===== config.mk =====
export PLATFORM = asap7
export DESIGN_NAME = butterfly3_seq
export DESIGN_NICKNAME = d
export VERILOG_FILES = /design/src/rtl/butterfly3_seq.sv
export SDC_FILE = /design/constraint.sdc
export NUM_CORES = 1
export LEC_CHECK = 0
export BUFFER_PORTS_ARGS = -buffer_cell BUFx2_ASAP7_75t_R
export CORE_MARGIN = 1.5
export CORE_UTILIZATION = 30
export CORNER = BC
export DETAILED_ROUTE_END_ITERATION = 12
export GPL_TIMING_DRIVEN = 0
export HOLD_SLACK_MARGIN = 5.0
export PLACE_DENSITY = 0.49
export SETUP_SLACK_MARGIN = 2.0
export SYNTH_ARGS = -nofsm -noshare
export SYNTH_HDL_FRONTEND = slang
export SYNTH_SLANG_ARGS = --single-unit
export TNS_END_PERCENT = 1

===== constraint.sdc =====
# times in ps, capacitances in fF
create_clock -name clk -period 710 [get_ports clk]
set_clock_uncertainty 10 [all_clocks]
set_input_delay 106.5 -clock clk [delete_from_list [all_inputs] [get_ports clk]]
set_output_delay 106.5 -clock clk [all_outputs]
set_load 0.5 [all_outputs]

===== src/rtl/butterfly3_seq.sv =====
// Serial 4-point butterfly: loads four samples, computes sums/differences in one
// cycle, then streams the four results out with a valid/ready handshake.
module butterfly3_seq #(
  parameter int unsigned W    = 28,
  parameter int unsigned ROWS = 4
) (
  input  logic                clk,
  input  logic                rst_n,
  input  logic                i_clr,
  input  logic                i_valid,
  output logic                i_ready,
  input  logic signed [W-1:0] i_data,
  output logic                o_valid,
  input  logic                o_ready,
  output logic signed [W-1:0] o_data,
  output logic [1:0]          o_idx,
  output logic                o_last
);

  localparam int unsigned RowW = (ROWS > 1) ? $clog2(ROWS) : 1;
  localparam logic [RowW-1:0] RowMax = RowW'(ROWS - 1);

  typedef enum logic [1:0] {StLoad, StCalc, StSend} state_e;

  state_e                state_q, state_d;
  logic [1:0]            cnt_q, cnt_d;
  logic [RowW-1:0]       row_q, row_d;
  logic signed [W-1:0]   s_q [4];
  logic signed [W-1:0]   r_q [4];
  logic                  s_we, r_we;

  always_comb begin
    state_d = state_q;
    cnt_d   = cnt_q;
    row_d   = row_q;
    s_we    = 1'b0;
    r_we    = 1'b0;
    // Abort wins over any handshake in the same cycle
    if (i_clr) begin
      state_d = StLoad;
      cnt_d   = '0;
      row_d   = '0;
    end else begin
      unique case (state_q)
        StLoad: begin
          if (i_valid) begin
            s_we  = 1'b1;
            cnt_d = cnt_q + 2'd1;
            if (cnt_q == 2'd3) state_d = StCalc;
          end
        end
        StCalc: begin
          r_we    = 1'b1;
          state_d = StSend;
        end
        StSend: begin
          if (o_ready) begin
            cnt_d = cnt_q + 2'd1;
            if (cnt_q == 2'd3) begin
              state_d = StLoad;
              row_d   = (row_q == RowMax) ? '0 : row_q + RowW'(1);
            end
          end
        end
        default: state_d = StLoad;
      endcase
    end
  end

  always_ff @(posedge clk or negedge rst_n) begin
    if (!rst_n) begin
      state_q <= StLoad;
      cnt_q   <= '0;
      row_q   <= '0;
      for (int i = 0; i < 4; i++) begin
        s_q[i] <= '0;
        r_q[i] <= '0;
      end
    end else begin
      state_q <= state_d;
      cnt_q   <= cnt_d;
      row_q   <= row_d;
      if (s_we) s_q[cnt_q] <= i_data;
      if (r_we) begin
        r_q[0] <= s_q[0] + s_q[3];
        r_q[1] <= s_q[1] + s_q[2];
        r_q[2] <= s_q[1] - s_q[2];
        r_q[3] <= s_q[0] - s_q[3];
      end
    end
  end

  // Input side decoded from state only, so it never waits on o_ready
  always_comb begin
    i_ready = (state_q == StLoad);
    o_valid = (state_q == StSend);
    o_data  = '0;
    o_idx   = '0;
    o_last  = 1'b0;
    if (state_q == StSend) begin
      o_data = r_q[cnt_q];
      o_idx  = cnt_q;
      o_last = (cnt_q == 2'd3) && (row_q == RowMax);
    end
  end

endmodule


==> results of run 1 <==
[through the flow]
step	instances	area, µm²	power (mW)
after floorplan	2197	270	2.98
after CTS	2560	289	3.76
after global routing	2560	289	3.89
after global placement	2533	283	3.36
final	2560	289	3.77
after detailed placement	2536	284	3.37
[power groups by stage]
stage | registers [mW] | logic, mW | clock network, mW
global placement | 0.852 | 2.51 | 0
CTS | 0.836 | 2.52 | 0.398
floorplan | 0.817 | 2.16 | 0
detailed placement | 0.845 | 2.52 | 0
global route | 0.848 | 2.63 | 0.413
finish | 0.836 | 2.54 | 0.390
[how the worst min path moves through the flow]
stage                        from       to  slack (ps)
final                     r_q[29]  r_q[29]          30
after global routing      r_q[29]  r_q[29]          31
after CTS                 r_q[29]  r_q[29]          30
after detailed placement  r_q[29]  r_q[29]          30
after global placement    r_q[29]  r_q[29]          30
after floorplan           r_q[29]  r_q[29]          28
[area by class of cell]
class                   instances  area share (%)
clock buffers                  19            1.77
well taps                     271            2.73
repair buffers                 68            1.98
multi-input cells            1483            54.9
clock inverters                 5           0.156
plain buffers                 116            3.02
tie cells                     228            3.45
flip-flops and latches        228            29.9
inverters                     142            2.15
[metal layers]
metal | wire length [µm] | GRT usage [%]
M2 | 3310 | 21.5
M3 | 3620 | 16.9
M4 | 520 | 1.51
M5 | 133 | 1.13
M6 | 0 | 0
M7 | 0 | 0
[cells in the mapped netlist, types with 32 or more instances]
| library cell | n |
|---|---|
| NOR2x1 | 129 |
| OA21x2 | 166 |
| DFFASRHQNx1 | 228 |
| INVx1 | 142 |
| AO21x1 | 199 |
| XNOR2x2 | 80 |
| MAJx2 | 64 |
| AND2x2 | 146 |
| OA211x2 | 95 |
| BUFx2 | 106 |
| NAND2x1 | 165 |
| OR2x2 | 119 |
| XOR2x2 | 63 |
| AND3x1 | 32 |
[registers in the layout (all words and copies together), names as in the netlist]
signal / flops
s_q: 112
row_q: 2
cnt_q: 2
r_q: 110
state_q: 2
[cell families (layout without fill, tap and decap cells)]
family          after synthesis  in the layout  share of synthesized area [%]
fa+ha+maj                    68             68                           3.54
simple gates                678            678                           23.5
xor+xnor                    147            147                           9.08
buf+inv                     258            350                           5.75
flops                       228            228                           33.2
other cells                   1            228                         0.0168
compound gates              590            590                           25.0
[worst max-delay path, cell delays in order (launching register included)]
cell and delay (ps):
DFFASRHQNx1 52, BUFx2 28, BUFx2 32, BUFx2 31, OA211x2 26, OA21x2 18, BUFx2 14
[cell usage in the layout (no fill, tap or decap), drive strengths merged, types with 8 or more instances in the layout]
master	synthesis	routed
DFFASRHQN	228	228
TIEHI	1	228
BUF	116	203
AO21	199	199
OA21	166	166
NAND2	165	165
INV	142	147
AND2	146	146
NOR2	129	129
OR2	119	119
OA211	95	95
XNOR2	84	84
MAJ	64	64
XOR2	63	63
AND3	32	32
OR3	29	29
OAI21	22	22
AO22	20	20
AND4	19	19
OR4	17	17
AOI21	17	17
AO31	12	12
AO32	11	11
OA22	9	9
NOR3	8	8
==> reports/metrics.cfg, run 1 <==
[critical_path]
crit_end = o_data[26]
ff2ff_setup_slack_ps = 365
start_kind = register
path_class = reg -> out
r2r_cells = 10
crit_fanout = 10
critPathRequiredTime_ps = 594
rr_startpoint = s_q[57]
r2r_end = r_q[82]
setup.worst_path.start = cnt_q[0]
end_kind = output port
critPathArrivalTime_ps = 271

[timing]
max_freq_ghz = 2.58
hold_violations = 0
slew_headroom_pct = 27.3
rsz0062_at_grt = no
worst_hold_slack_ps = 30.1
worst_slack_ps = 322
slew_violations = 0
final.setup.tns_ps = 0
worst_slew_pin_slew_ps = 233
period_share_pct = 54.6
setup_viol = 0
period_minus_slack_ps = 388

[clock_tree]
clk_pin_slew_ps = 14
ctsHoldBuffers = 0
ctsResizeCount = 0
cts_tree = built
cts-root-buf = BUFx8
numCtsBuffers = 15
cts_setup_buffers = 0
clock_sinks = 228
clock_latency_ps = 67
clockBufferDepth = 3
h-tree-depth = 1

[die]
die_area_um2 = 1050
num_rows = 108
io_pins = 66
die_height_um = 32.5
start_util_pct = 30.3
core_um2 = 858
die_w_um = 32.5

[grt]
grt_max_degree = 88
overflow = 0
grt_usage_pct = 8.45
grt_pass1_wl_um = 10800
grt_pass1_vias = 17068

[routing]
ant_nets = 0
drt_first_pass_iters = 4
vias = 19268
via_per_inst = 7.53
routed_wl_um = 7580
drt-wirelength-per-cell_um = 2.96
drtIter0Drc = 458
drc = 0

[logic_synthesis]
ys_ff_latch = 228
synth_top_area_share_pct = 33.2
synth_flop_cell = DFFASRHQNx1
yosysSeqAreaShare_pct = 33.2
synth_area_leaders = DFFASRHQNx1 33%, AO21x1 6.7%, OA21x2 6.5%
syn_area_um2 = 260
ys_warn_count = 1
synth-async-reset-ratio_pct = 100
ys_types = 44
synth_cells = 1970
synth_largest_area_cell = DFFASRHQNx1
avgSynthCellArea_um2 = 0.132

[pwr]
peakVddDrop_uv = 2850
powerDensity_nw_per_um2 = 13000
p_sw_mw = 1.59
combPwrFrac_pct = 67.5
pwr-share-seq_pct = 22.2
p_int_mw = 2.17
p_clk_share_pct = 10.3
p_leak_nw = 176
swShare_pct = 42.3

[placed_design]
dp_hpwl_um = 6100
gp_congestion = 0.643
portBuffers = 65
post-place-ws_ps = 372

[hold_path]
hold_class = reg -> reg
worstHoldPathCells = 1

[run]
max_cap_viol_count = 0

[final_layout]
fin_util_pct = 33.7
fillers = 4249
fin_nets = 2319
diodes = 0
ff_latch_area_um2 = 86.4
syn_to_final_growth_pct = 11.2
drive_gt1_share_pct = 42.8
multiInputGateArea_um2 = 159

[outcome]
status = finished clean

No activity file was read; power rests on OpenSTA's default activity.
==> inputs of run 2 (changes only) <==
clock period = 363 ps   (was 710 ps; I/O delays follow)
==> reports/metrics.cfg, run 2 (same netlist as run 1, synthesis figures left out) <==
[critical_path]
critPathArrivalTime_ps = 384
start_kind = register
crit_family = adder cells
end_kind = register
critPathRequiredTime_ps = 402
path_class = reg -> reg
slowest_stage = DFFASRHQNx1
crit_top_cell = MAJx2
crit_fanout = 6
cp_cell_sequence = INVx1, FAx1, MAJx2, MAJx2, OR5x1, AO21x1, OR3x1, OA211x2, XOR2x2, OA21x2
max_stage_delay_ps = 60
path_buf_inv = 1

[final_layout]
syn_to_final_growth_pct = 12.9
drive_gt1_share_pct = 44.3
diodes = 0
stdcell_count = 2619
mostFrequentLayoutCells = 229 x BUFx2, 228 x DFFASRHQNx1, 228 x TIEHIx1
fin_nets = 2378
largest_register_ff_count = 112
top_register = s_q
largestRegisters = s_q: 112 flops, r_q: 110 flops
fin_util_pct = 34.2
mostFrequentLayoutCell = BUFx2
design_area_um2 = 294

[routing]
routed_wl_um = 7620
via_per_inst = 7.48
drt-wirelength-per-cell_um = 2.91
drt_first_pass_iters = 4
ant_nets = 0
drc = 0
vias = 19594
drtIter0Drc = 405

[placed_design]
portBuffers = 65
place_area_um2 = 284
dp_hpwl_um = 6100
post-place-ws_ps = 24.5
gp_congestion = 0.643
place_inst = 2536

[grt]
grt_pass1_vias = 17309
grt_max_degree = 88
grt_pass1_wl_um = 10900
grt_usage_pct = 8.49
overflow = 0

[timing]
setup_viol = 0
period_minus_slack_ps = 344
max_freq_ghz = 2.90
worst_slack_ps = 18.6
worst_slew_pin_slew_ps = 232
slew_violations = 0
final.setup.tns_ps = 0
slew_headroom_pct = 27.4
hold_violations = 0
rsz0062_at_grt = no
period_share_pct = 94.9
worst_hold_slack_ps = 10.8

[pwr]
p_clk_share_pct = 10.3
p_leak_nw = 178
swShare_pct = 42.3
p_int_mw = 4.26
p_total_mw = 7.38
p_sw_mw = 3.12
pwr-share-seq_pct = 22.1
combPwrFrac_pct = 67.5
powerDensity_nw_per_um2 = 25100
peakVddDrop_uv = 5550

[die]
die_height_um = 32.5
io_pins = 66
die_w_um = 32.5
core_um2 = 858
start_util_pct = 30.3
num_rows = 108
die_area_um2 = 1050

[clock_tree]
numCtsBuffers = 15
cts-root-buf = BUFx8
clockBufferDepth = 3
clock_sinks = 228
clock_latency_ps = 66
clk_pin_slew_ps = 15
cts_tree = built
h-tree-depth = 1

[run]
max_cap_viol_count = 0

[outcome]
status = finished clean

[hold_path]
hold_class = in -> reg

==> run 2: cell type report <==
type | count | area [µm²]
Sequential cell | 228 | 86.4
Buffer | 116 | 8.75
Inverter | 142 | 6.21
Clock inverter | 5 | 0.452
Clock buffer | 19 | 5.13
Tap cell | 271 | 7.90
Timing Repair Buffer | 127 | 10.0
Tie cell | 228 | 9.97
Multi-Input combinational cell | 1483 | 159
Fill cell | 4271 | 564
==> run 2: worst paths after layout <==
kind                            to  cells past startpoint       start  slack [ps]
min in group asynchronous  r_q[78]                      3       rst_n          13
hold reg to reg            r_q[29]                      1     r_q[29]          30
max in group asynchronous  s_q[85]                      4       rst_n         188
hold / removal             s_q[73]                      3  i_data[17]          11
setup reg to reg           r_q[82]                     10     s_q[57]          19
setup / recovery           r_q[82]                     10     s_q[57]          19
==> run 2: timing repair <==
item,in CTS,in global routing
setup buffers,0,0
hold buffers,59,0
endpoints found under the hold margin,176,0
resized for setup,0,0
==> run 2: layer usage <==
metal / track usage [%] / up-vias / wire length [µm]
M3: 17.0 / 847 / 3640
M1: - / 7202 / -
M2: 21.8 / 11464 / 3350
M6: 0 / 0 / 3
M4: 1.32 / 79 / 493
M7: 0 / - / 0
M5: 1.13 / 2 / 127
==> run 2: worst min-delay path, stage by stage <==
cell and delay, ps:
BUFx2 11, BUFx2 16, AO21x1 16
==> run 2: power groups by stage <==
stage / Clock [mW] / Sequential [mW] / Combinational [mW]
after CTS: 0.778 / 1.63 / 4.95
after floorplan: 0 / 1.60 / 4.23
after global placement: 0 / 1.67 / 4.91
after global routing: 0.807 / 1.66 / 5.15
final: 0.763 / 1.63 / 4.98
after detailed placement: 0 / 1.65 / 4.93
==> inputs of run 3 (changes only) <==
CORE_ASPECT_RATIO = 1.75   (was unset)
==> reports/metrics.cfg, run 3 (same netlist as run 1, synthesis figures left out) <==
[outcome]
status = finished clean

[pwr]
pwr-share-seq_pct = 22.2
peakVddDrop_uv = 5280
swShare_pct = 42.1
powerDensity_nw_per_um2 = 24800
p_int_mw = 4.23
p_total_mw = 7.31
p_clk_share_pct = 10.1
p_leak_nw = 178
p_sw_mw = 3.08
combPwrFrac_pct = 67.6

[clock_tree]
h-tree-depth = 1
clockBufferDepth = 3
clk_pin_slew_ps = 15
clock_sinks = 228
cts-root-buf = BUFx8
cts_setup_buffers = 0
clock_latency_ps = 67
cts_tree = built
numCtsBuffers = 14

[final_layout]
fin_nets = 2380
diodes = 0
mostFrequentLayoutCell = BUFx2
fillers = 4280
top_register = s_q
mostFrequentLayoutCells = 233 x BUFx2, 228 x DFFASRHQNx1, 228 x TIEHIx1
syn_to_final_growth_pct = 13.2
largest_register_ff_count = 112
drive_gt1_share_pct = 44.3
largestRegisters = s_q: 112 flops, r_q: 110 flops

[routing]
via_per_inst = 7.29
ant_nets = 0
drt-wirelength-per-cell_um = 2.98
drc = 0
drtIter0Drc = 295
drt_first_pass_iters = 4
vias = 19209
routed_wl_um = 7850

[critical_path]
end_kind = register
crit_top_cell = MAJx2
critPathArrivalTime_ps = 388
rr_startpoint = s_q[57]
crit_fanout = 6
path_buf_inv = 1
slowest_stage = DFFASRHQNx1
crit_family = adder cells
path_class = reg -> reg
worst-path-stages = 10
cp_cell_sequence = INVx1, FAx1, MAJx2, MAJx2, OR5x1, AO21x1, OR3x1, OA211x2, XOR2x2, OA21x2
r2r_end = r_q[82]
crit_end = r_q[82]
critPathRequiredTime_ps = 403
max_stage_delay_ps = 59
r2r_cells = 10
start_kind = register
ff2ff_setup_slack_ps = 15
setup.worst_path.start = s_q[57]

[die]
io_pins = 66
die_area_um2 = 1060
num_rows = 143
core_um2 = 859
start_util_pct = 30.3
die_height_um = 42.0
die_w_um = 25.3

[timing]
worst_slew_pin_slew_ps = 183
period_share_pct = 95.9
rsz0062_at_grt = no
worst_slack_ps = 14.8
max_freq_ghz = 2.87
worst_hold_slack_ps = 9.81
setup_viol = 0
hold_violations = 0
slew_violations = 0
slew_headroom_pct = 42.7
period_minus_slack_ps = 348

[placed_design]
portBuffers = 65
post-place-ws_ps = 19.9
dp_hpwl_um = 6470
gp_congestion = 0.591

[grt]
grt_pass1_vias = 17346
overflow = 0
grt_usage_pct = 8.70
grt_max_degree = 78
grt_pass1_wl_um = 11200

[run]
max_cap_viol_count = 0

[hold_path]
hold_class = in -> reg

-- run 3: cell count changes in the layout (fill, tap and decap cells not counted), sizes merged --
cell,before,now
CKINVDC,0,2
BUF,262,264
INV,147,145
-- run 3: final cells by class --
cell class / instances / area [µm²] / share of cell area, %
repair buffers: 130 / 10.3 / 3.48
plain buffers: 116 / 8.75 / 2.97
clock buffers: 18 / 4.80 / 1.63
well taps: 286 / 8.34 / 2.83
clock inverters: 5 / 0.933 / 0.317
tie cells: 228 / 9.97 / 3.39
multi-input cells: 1483 / 159 / 53.9
flip-flops and latches: 228 / 86.4 / 29.3
inverters: 142 / 6.21 / 2.11
-- run 3: power groups by stage --
stage	Sequential (mW)	Clock [mW]	Combinational, mW
2_1_floorplan	1.60	0	4.23
3_3_place_gp	1.66	0	4.88
3_5_place_dp	1.65	0	4.90
4_1_cts	1.63	0.754	4.92
5_1_grt	1.65	0.779	5.10
6_report	1.63	0.739	4.94
-- run 3: worst min path at each step --
stage | start | endpoint | slack (ps) | cells after the start
3_3_place_gp | r_q[29] | r_q[29] | 30 | 1
2_1_floorplan | rst_n | cnt_q[0] | 28 | 0
6_report | i_data[21] | s_q[77] | 10 | 3
4_1_cts | i_data[11] | s_q[67] | 5 | 3
5_1_grt | o_ready | state_q[1] | 6 | 4
3_5_place_dp | r_q[85] | r_q[85] | 30 | 1
-- run 3: metal layers --
metal  part of all wire [%]  vias to the layer above  GRT usage [%]  wire (µm)
M7                        0                        -              0          0
M6                        0                        0              0          0
M5                      2.8                        0           1.89        221
M4                      4.4                       70          0.750        345
M3                       57                      690           21.2       4490
M2                       36                    11242           17.6       2790
M1                        -                     7207              -          -
-- run 3: timing repair --
item	4_1_cts	5_1_grt
hold buffers	61	1
gates resized for setup	0	0
hold endpoints to repair	146	1
-- run 3: stage by stage --
stage,util (%),setup TNS (ps),instance area [µm²],cells
after global placement,33.0,-3393,283,2548
after CTS,34.3,0,295,2635
after floorplan,-,0,270,2197
after detailed placement,33.1,0,284,2551
final,34.3,0,295,2636
after global routing,34.3,0,295,2636
-- run 3: worst reg2reg max path, stage delays in order (launching register included) --
cell	delay (ps)
DFFASRHQNx1	59
INVx1	28
FAx1	30
MAJx2	27
MAJx2	24
OR5x1	37
AO21x1	27
OR3x1	26
OA211x2	26
XOR2x2	25
OA21x2	15
